## config.mk

```make
export PLATFORM = asap7
export DESIGN_NAME = fifo_wr_arbiter
export DESIGN_NICKNAME = d
export VERILOG_FILES = /design/src/rtl/fifo_wr_arbiter_pkg.sv /design/src/rtl/fifo_wr_arbiter_rr_pick.sv /design/src/rtl/fifo_wr_arbiter.sv
export SDC_FILE = /design/constraint.sdc
export NUM_CORES = 1
export LEC_CHECK = 0
export BUFFER_PORTS_ARGS = -buffer_cell BUFx2_ASAP7_75t_R
export CORE_MARGIN = 2
export CORE_UTILIZATION = 43
export CORNER = BC
export CTS_BUF_LIST = BUFx4_ASAP7_75t_R BUFx8_ASAP7_75t_R
export DETAILED_ROUTE_END_ITERATION = 7
export GPL_TIMING_DRIVEN = 0
export PLACE_DENSITY = 0.93
export SLEW_MARGIN = 25
export SYNTH_ARGS = -nofsm -noshare
export SYNTH_HDL_FRONTEND = slang
export SYNTH_SLANG_ARGS = --single-unit
export TNS_END_PERCENT = 50
```

## constraint.sdc

```tcl
# times in ps, capacitances in fF
create_clock -name w_clk -period 250 [get_ports w_clk]
set_input_delay 37.5 -clock w_clk [delete_from_list [all_inputs] [get_ports w_clk]]
set_output_delay 37.5 -clock w_clk [all_outputs]
set_load 2 [all_outputs]
```

## src/rtl/fifo_wr_arbiter_pkg.sv

```systemverilog
// Shared types and default sizing for the async FIFO.
// Used by the write-side arbiter and the read side.
package pkg;

  localparam int ADDR_WIDTH = 4;
  localparam int DATA_WIDTH = 32;
  localparam int NUM_REQ    = 4;
  localparam int MAX_BURST  = 8;

  typedef enum logic {
    ARB_IDLE,
    ARB_GRANT
  } arb_state_e;

endpackage

```

## src/rtl/fifo_wr_arbiter_rr_pick.sv

```systemverilog
// Combinational round-robin picker.
// Searches upward from ptr, wrapping at NUM_REQ.
module rr_pick #(
  parameter int NUM_REQ = 4,
  parameter int GW      = $clog2(NUM_REQ)
) (
  input  logic [NUM_REQ-1:0] req,
  input  logic [GW-1:0]      ptr,
  output logic [GW-1:0]      gnt_idx,
  output logic               any
);

  localparam logic [GW:0] NR = (GW+1)'(NUM_REQ);

  logic [GW:0] w_sum;

  // Scan from the farthest offset down so the nearest request wins.
  always_comb begin
    gnt_idx = '0;
    w_sum   = '0;
    for (int i = NUM_REQ - 1; i >= 0; i--) begin
      w_sum = {1'b0, ptr} + (GW+1)'(i);
      if (w_sum >= NR)
        w_sum = w_sum - NR;
      if (req[w_sum[GW-1:0]])
        gnt_idx = w_sum[GW-1:0];
    end
  end

  assign any = |req;

endmodule

```

## src/rtl/fifo_wr_arbiter.sv

```systemverilog
// Write-side arbiter: round-robin with burst locking.
// Shares the FIFO write port among NUM_REQ requesters.
module fifo_wr_arbiter #(
  parameter int NUM_REQ    = pkg::NUM_REQ,
  parameter int DATA_WIDTH = pkg::DATA_WIDTH,
  parameter int MAX_BURST  = pkg::MAX_BURST
) (
  input  logic                               w_clk,
  input  logic                               wrst,
  input  logic [NUM_REQ-1:0]                 req_valid,
  input  logic [NUM_REQ-1:0][DATA_WIDTH-1:0] req_data,
  input  logic [NUM_REQ-1:0]                 req_last,
  output logic [NUM_REQ-1:0]                 req_ready,
  input  logic                               f_full,
  output logic                               w_en,
  output logic [DATA_WIDTH-1:0]              w_data,
  output logic [$clog2(NUM_REQ)-1:0]         grant_id,
  output logic                               busy
);

  import pkg::*;

  localparam int GW = $clog2(NUM_REQ);
  localparam int BW = $clog2(MAX_BURST + 1);
  localparam logic [GW-1:0] LAST_ID = GW'(NUM_REQ - 1);
  localparam logic [BW-1:0] LAST_BT = BW'(MAX_BURST - 1);

  arb_state_e    r_state;
  logic [GW-1:0] r_gid;
  logic [GW-1:0] r_ptr;
  logic [BW-1:0] r_beat;

  logic [GW-1:0] w_pick;
  logic          w_any;
  logic          w_grant;
  logic          w_xfer;
  logic          w_rel;

  rr_pick #(
    .NUM_REQ (NUM_REQ),
    .GW      (GW)
  ) u_pick (
    .req     (req_valid),
    .ptr     (r_ptr),
    .gnt_idx (w_pick),
    .any     (w_any)
  );

  assign w_grant = (r_state == ARB_GRANT);
  assign w_xfer  = w_grant && req_valid[r_gid] && !f_full;
  assign w_rel   = req_last[r_gid] || (r_beat == LAST_BT);

  // Data path is combinational so f_full gates w_en in the same cycle.
  always_comb begin
    req_ready = '0;
    w_data    = '0;
    if (w_grant) begin
      req_ready[r_gid] = !f_full;
      w_data           = req_data[r_gid];
    end
  end

  assign w_en     = w_xfer;
  assign grant_id = r_gid;
  assign busy     = w_grant;

  // Arbitration FSM: pick, hold for the burst, then one idle bubble.
  always_ff @(posedge w_clk) begin
    if (wrst) begin
      r_state <= ARB_IDLE;
      r_gid   <= '0;
      r_ptr   <= '0;
      r_beat  <= '0;
    end else begin
      unique case (r_state)
        ARB_IDLE: begin
          if (w_any) begin
            r_gid   <= w_pick;
            r_ptr   <= (w_pick == LAST_ID) ? '0 : w_pick + 1'b1;
            r_beat  <= '0;
            r_state <= ARB_GRANT;
          end
        end
        ARB_GRANT: begin
          if (w_xfer) begin
            if (w_rel) begin
              r_beat  <= '0;
              r_state <= ARB_IDLE;
            end else begin
              r_beat  <= r_beat + 1'b1;
            end
          end
        end
        default: r_state <= ARB_IDLE;
      endcase
    end
  end

endmodule
```

After elaboration in Yosys (flattened, before gate mapping)
Cells that the tools add are included.

word-level totals
  register bits after elaboration = 9
  memory bits (read-only) = 0
  bits in writable memories = 0
  memories = 0
  output and inout port bits = 40
  bits in latches = 0

cells by class
  multipliers = 0
  divide/modulo/power cells = 0
  $lt $le $gt $ge = 10
  bitwise operators = 2
  add/subtract/negate cells = 9
  eq/ne operators = 4
  reduce and logical (&&, ||, !) cells = 8
  multiplexer cells = 35
  shift operators = 0

operators with widths
  operator                                                                             number
  32-bit binary-select mux with 2-bit select                                           1
  32-bit two-way mux                                                                   2
  2-bit two-way mux                                                                    9
  4-bit two-way mux                                                                    4
  2-bit by 3-bit < comparator with 1-bit output, second input constant                 5
  1-bit binary-select mux with 2-bit select                                            6
  1-bit two-way mux                                                                    10
  3-bit greater-or-equal comparator, second input constant                             3
  4-bit case mux with 2 select lines                                                   1
  2-bit by 1-bit subtractor with 2-bit output, second input constant                   4
  2-bit by 2-bit adder with 3-bit output, second input constant                        2
  4-bit by 1-bit adder with 4-bit output, second input constant                        1
  4-bit bitwise AND                                                                    1
  4-bit by 3-bit == test with 1-bit output, second input constant                      1
  2-bit AND reduction                                                                  2
  4-bit OR reduction                                                                   1
  2-bit by 1-bit adder with 3-bit output, second input constant                        1
  2-bit by 3-bit greater-or-equal comparator with 1-bit output, second input constant  1
  1-bit logical AND                                                                    3
  2-bit by 1-bit adder with 2-bit output, second input constant                        1
  1-bit demux with 2-bit select                                                        1
  2-bit == test, second input constant                                                 1
  2-bit by 1-bit greater-or-equal comparator with 1-bit output, second input constant  1
  2-bit by 1-bit != test with 1-bit output, second input constant                      1
  other kinds (5)                                                                      5

Longest topological paths before layout
Gate-level depths: netlist of the first run.

  depth after elaboration = 11
  mapped depth = 6
  gate-level depth less buffers = 5

Modules after synthesis
A second synthesis of the first run with hierarchy kept.

unflattened totals
  cells, all modules = 298
  area total of the unflattened synthesis = 29.043 µm²

modules (own cells, without submodules)
  module           area each (µm²)  seq. area each (µm²)  cells each  times used
  fifo_wr_arbiter  27.717           2.624                 283         1
  rr_pick          1.327            0.000                 15          1

Worst setup path before layout of the first run
OpenSTA, ideal clock, no wires.

  kind = register to output
  start point = reg r_gid[0], in the netlist grant_id[0]
  end point = out w_data[0]
  cell stages (with the launch flop) = 7
  buffers on the path = 3
  slack = 48.6 ps
  arrival = 163.9 ps
  required time = 212.5 ps
  path through = DFFHQNx1 -> BUFx2 -> BUFx2 -> BUFx2 -> AND2x2 -> AO21x1 -> OA211x2

between the ends
  cells in the longest elaborated chain, start to end = 3

RTL lines
  element                                     RTL line               RTL
  start, declared                             fifo_wr_arbiter.sv:29  logic [GW-1:0] r_gid;
  start signal, assigned                      fifo_wr_arbiter.sv:78  r_gid <= w_pick;
  32-bit binary-select mux with 2-bit select  fifo_wr_arbiter.sv:59  w_data = req_data[r_gid];
  32-bit two-way mux (implied by the code)    fifo_wr_arbiter.sv:59
  32-bit two-way mux                          fifo_wr_arbiter.sv:57  if (w_grant) begin
  end, declared                               fifo_wr_arbiter.sv:16  output logic [DATA_WIDTH-1:0] w_data,

No other way between the ends. The select of a mux whose other input is x is not followed.

Worst setup path in the final report of the first run
  start point = reg r_gid[0], in the netlist grant_id[0]
  end point = out w_data[25]

Same word-level chain as after synthesis.

==> summary.txt, run 1 <==
Tmin final: 246 ps
initial core utilization: 0.458
gpl congestion: 0.571
Root Buffer: BUFx4
Worst-Skew Late Latency: 35 ps
Gate power share: 0.741
post-synth net total: 442
post-layout util: 0.709
LEAKAGE: 32.6 nW
GR Util All Layers: 0.0914
Area Overhead vs Synth: 54.8%
Die Wd: 12.2 um
Most used DFF post-synth: DFFHQNx1
Adder-Cell Fraction of Synth Area: 0
Clock Tree Buf Depth: 2
skew final: 1.54 ps
post-route cell area: 45.2 sq um
final routed wire length divided by cell count: 2.16 um
slew at the pin closest to its max-slew limit: 44.6 ps
Synth Area per Inst: 0.0965 sq um
Critical Path RT: 213 ps
sequential fraction of the synthesis area: 0.0898
die height: 12.2 um
Setup-failing EPs final: 0
post-synth cell types: 24
sw frac: 0.346
worst-case vdd ir drop: 2.77 mV
status: complete, no violations
full die area: 150 sq um
synthesized flop and latch total: 9
top post-synthesis cells by area: AO21x1 (22%), AND2x2 (20%), OA211x2 (16%)
Clock transition at path regs: 10 ps
Yosys top cell area share: 0.221
simple-gate share of the synthesized area: 0.378
Max Cap Violations: 0
most common cell in the netlist: AO21x1
Int Pwr: 310 uW
drt first pass iters: 3
initial drt markers: 98
ANT cells: 0
Synth Instances: 303
final hold vios: 0
sink count of the clock tree: 9
XOR/XNOR Fraction of Synth Area: 0.00549
CP startpoint kind: flip-flop
largest net degree at the start of global routing: 11
DRT antenna net count: 0
Routed WL: 1180 um
final worst path period share: 0.984
fillers: 373
most frequent cells after synthesis: AO21x1 (74), AND2x2 (68), OA211x2 (39)
I/O Buffers: 178
Worst Path Max Fanout: 10
pwr/cell area: 10500 mW/mm^2
RSZ-0062 raised after global routing: yes
power share of the sequential group: 0.138
area of the core: 63.8 sq um
first-pass GRT wire length: 1770 um
largest family of logic cells by synthesized area: compound AO/OA/AOI/OAI gates
Setup CP Type: reg -> out
WL M2: 386 um
vias in the first global route: 3508
share of layout cells above drive strength 1: 0.747
Detailed Place HPWL: 1030 um
vias per cell: 6.45
post-synthesis compound-gate area fraction: 0.435
Cell Rows: 29
Net Switching: 164 uW
CTS H-Tree Depth: 1
CP arrival: 209 ps
DRC violations left: 0
Nets: 627
post-synth top area cell: AO21x1
total global routing overflow: 0
routed length on M4: 211 um
Post-DP Area: 43.9 sq um
total CTS buffers: 3
Post-synth ARST share: 0
CTS tree: done
slew margin rel.: 0.861
M3 wire length: 453 um
Hold Path Class: in -> reg
Fmax: 4.06 GHz
Mapped Area: 29.2 sq um
routed vias: 3516
I/O pin total: 179
Pwr Total: 474 uW
endpoint class of the critical path: primary output
fin. max-slew vios: 0
Clock power frac: 0.122
Synth Warn #: 1
## logic make-up after synthesis
family | Yosys count
XOR/XNOR | 1
flip-flops | 9
AO/OA/AOI/OAI | 125
AND/OR/NAND/NOR | 125
buffers and inverters | 43
## placed cells by master (no fill, tap or decap), types with 2 or more instances in the layout
cell type,count
BUFx4,4
OR3x1,3
OA211x2,39
BUFx2,190
AND2x2,68
NAND2x1,4
INVx1,16
BUFx3,4
AND3x1,9
DFFHQNx1,9
AO21x1,74
AO221x2,2
OA21x2,4
BUFx6f,8
OR2x2,35
BUFx4f,4
NOR2x1,3
## power by group through the flow
stage | combinational (mW) | sequential (mW) | clock [mW]
after floorplan | 0.236 | 0.0658 | 0
after global placement | 0.335 | 0.0662 | 0
after detailed placement | 0.339 | 0.0663 | 0
after CTS | 0.344 | 0.0652 | 0.0577
after global routing | 0.365 | 0.0655 | 0.0597
final | 0.351 | 0.0652 | 0.0576
## final timing paths
| kind | cells after the start | from | to | slack, ps |
|---|---|---|---|---|
| worst max-delay path | 7 | grant_id[0] | w_data[25] | 4 |
| worst min-delay path | 2 | wrst | grant_id[0] | 15 |
| worst max register to register | 7 | grant_id[0] | r_beat[1] | 54 |
| worst min register to register | 2 | r_beat[3] | r_beat[3] | 49 |
## sequential cells by signal (all words and copies together), names as in the netlist
signal,flops
r_ptr,2
grant_id,2
busy,1
r_beat,4
## worst max-delay path: stages (launching register included)
cell and delay [ps]:
DFFHQNx1 45, BUFx6f 20, BUFx4f 18, AND2x2 16, AO21x1 16, OR2x2 16, OA211x2 24, BUFx2 16
## metal layers
| metal | track usage | up-vias | part of all wire |
|---|---|---|---|
| M7 | 0 | - | 0 |
| M6 | 0 | 0 | 0 |
| M5 | 0.0570 | 0 | 0.11 |
| M4 | 0.0587 | 87 | 0.18 |
| M3 | 0.158 | 324 | 0.39 |
| M2 | 0.179 | 1681 | 0.33 |
| M1 | - | 1424 | - |
## metrics by stage
step | hold slack (ps) | std cells | worst slack (ps) | setup TNS [ps]
floorplan | 33.8 | 303 | 48.6 | 0
global placement | 47.0 | 539 | 20.2 | 0
detailed placement | 48.3 | 539 | 18.8 | 0
CTS | 14.5 | 544 | -0.834 | -1.59
global route | 14.7 | 545 | -1.46 | -4.28
finish | 15.4 | 545 | 3.88 | 0
## timing repair
item | CTS | global route
hold buffers | 0 | 0
setup endpoints to repair | 31 | 29
setup buffers | 1 | 1
endpoints found under the hold margin | 0 | 0
gates resized for setup | 14 | 16
## final cells by class
type | count | area [sq um] | area share
Timing Repair Buffer | 180 | 13.2 | 0.292
Tap cell | 58 | 1.69 | 0.0374
Buffer | 26 | 2.62 | 0.0580
Inverter | 17 | 0.758 | 0.0168
Sequential cell | 9 | 2.62 | 0.0580
Clock buffer | 4 | 0.408 | 0.00902
Multi-Input combinational cell | 251 | 23.9 | 0.529
No activity file was read; power rests on OpenSTA's default activity.
==> run 2: changes to the inputs <==
--- a/constraint.sdc
+++ b/constraint.sdc
@@ -3,3 +3,3 @@
 set_input_delay 37.5 -clock w_clk [delete_from_list [all_inputs] [get_ports w_clk]]
 set_output_delay 37.5 -clock w_clk [all_outputs]
-set_load 2 [all_outputs]
+set_load 5 [all_outputs]
==> run 2 against run 1 <==
- global-route usage is essentially flat
- final cell count did not move
- routed wire length increased by 1.0%
- sequential power hardly changed
- critical endpoint is now w_data[15]
==> summary.txt, run 2 (synthesis results as in run 1) <==
status: complete, no violations
CTS tree: done
WL M2: 391 um (+1.3%)
final routed wire length divided by cell count: 2.18 um (+1.0%)
Setup CP Type: reg -> out
M3 wire length: 466 um (+2.9%)
final worst path period share: 0.991 (+0.00632)
slew at the pin closest to its max-slew limit: 44.5 ps (-0.184 ps)
Fmax: 4.04 GHz (-0.64%)
Root Buffer: BUFx4
Area Overhead vs Synth: 56.7%
skew final: 1.27 ps (-0.267 ps)
I/O pin total: 179 (unchanged)
Worst Path Max Fanout: 10 (unchanged)
GR Util All Layers: 0.0917 (+0.000277)
Post-DP Area: 43.9 sq um (unchanged)
cts hold-fix bufs: 0 (unchanged)
Setup-failing EPs final: 0 (unchanged)
fillers: 369 (-1.1%)
Worst Setup SP: grant_id[0]
pwr/cell area: 11300 mW/mm^2 (+8.1%)
DRT antenna net count: 0 (unchanged)
Detailed Place HPWL: 1030 um (unchanged)
RSZ-0062 raised after global routing: yes
total CTS buffers: 3 (unchanged)
worst-case vdd ir drop: 2.86 mV (+3.1%)
Worst-Skew Late Latency: 35 ps (about the same)
Max Cap Violations: 0 (unchanged)
vias in the first global route: 3505 (-0.086%)
Pwr Total: 519 uW (+9.5%)
ANT cells: 0 (unchanged)
vias per cell: 6.49 (+0.63%)
Worst Hold Launch: wrst
commonest non-fill, non-tap cell in the layout: BUFx2
DRC violations left: 0 (unchanged)
area of the core: 63.8 sq um (unchanged)
die height: 12.2 um (unchanged)
CTS H-Tree Depth: 1 (unchanged)
R2R Path Start: grant_id[0]
max reg flops: 4 (unchanged)
largest net degree at the start of global routing: 11 (unchanged)
Die Wd: 12.2 um (unchanged)
post-route setup slack: 2.30 ps (-1.58 ps)
Cell Rows: 29 (unchanged)
Largest Register: r_beat
fin. max-slew vios: 0 (unchanged)
full die area: 150 sq um (unchanged)
initial core utilization: 0.458 (unchanged)
CP startpoint kind: flip-flop
gpl congestion: 0.571 (unchanged)
setup_tns: 0 ps (unchanged)
first-pass GRT wire length: 1770 um (+0.11%)
Clock Tree Buf Depth: 2 (unchanged)
post-route cell area: 45.8 sq um (+1.2%)
slew margin rel.: 0.861 (about the same)
CP arrival: 210 ps (+2 ps)
total global routing overflow: 0 (unchanged)
Routed WL: 1190 um (+1.0%)
Nets: 627 (unchanged)
Hold Path Class: in -> reg
endpoint class of the critical path: primary output
Clock transition at path regs: 10 ps (about the same)
worst hold margin: 15.1 ps (-0.290 ps)
share of layout cells above drive strength 1: 0.747 (unchanged)
most frequent cells in the layout: BUFx2 (160), AO21x1 (74), AND2x2 (68)
routed vias: 3538 (+0.63%)
I/O Buffers: 178 (unchanged)
initial drt markers: 94 (-4.1%)
Critical Path RT: 213 ps (about the same)
routed length on M4: 206 um (-2.4%)
drt first pass iters: 4 (+1)
sink count of the clock tree: 9 (unchanged)
Place WS: 14.7 ps (-4.16 ps)
LEAKAGE: 33.5 nW (+2.8%)
final hold vios: 0 (unchanged)
Tmin final: 248 ps (+1.58 ps)
[run 2: cell count changes in the layout (fill, tap and decap cells not counted)]
cell / previous run / this run
BUFx6f: 8 / 10
BUFx2: 190 / 160
BUFx3: 4 / 32
[run 2: routing by layer]
layer  vias to the layer above  track usage  part of all wire
M4                          83       0.0589              0.17
M6                           0            0                 0
M1                        1424            -                 -
M5                           0       0.0570              0.10
M2                        1710        0.179              0.33
M3                         321        0.159              0.39
M7                           -            0                 0
[run 2: worst paths after layout]
path	endpoint	depth (start not counted)	slack, ps
max	w_data[15]	7	2
max reg2reg	r_beat[1]	7	54
min reg2reg	r_beat[3]	2	49
min	grant_id[0]	2	15
[run 2: layout make-up]
type | count | area, sq um | share of cell area
clock buffer | 4 | 0.408 | 0.00891
buffer | 26 | 2.68 | 0.0586
timing repair buffer | 180 | 13.7 | 0.299
multi-input combinational | 251 | 23.9 | 0.522
inverter | 17 | 0.758 | 0.0166
sequential | 9 | 2.62 | 0.0573
tap | 58 | 1.69 | 0.0369
[run 2: through the flow]
step,instances,util
finish,545,0.717
global route,545,0.717
global placement,539,0.688
CTS,544,0.707
detailed placement,539,0.688
floorplan,303,-
[run 2: what timing repair did]
action | CTS | global route
setup buffers | 1 | 1
setup endpoints to repair | 31 | 31
gates cloned | 0 | 0
resized for setup | 37 | 27
[run 2: where the power goes]
| group | internal [mW] | switching (mW) |
|---|---|---|
| Sequential | 0.0606 | 0.00466 |
| Combinational | 0.223 | 0.173 |
| Clock | 0.0379 | 0.0197 |
| Total | 0.321 | 0.198 |
[run 2: worst max-delay path: stages (launching register included)]
cell and delay, ps:
DFFHQNx1 45, BUFx6f 20, BUFx6f 16, AND2x2 16, AO21x1 15, OR2x2 15
OA211x2 24, BUFx2 20
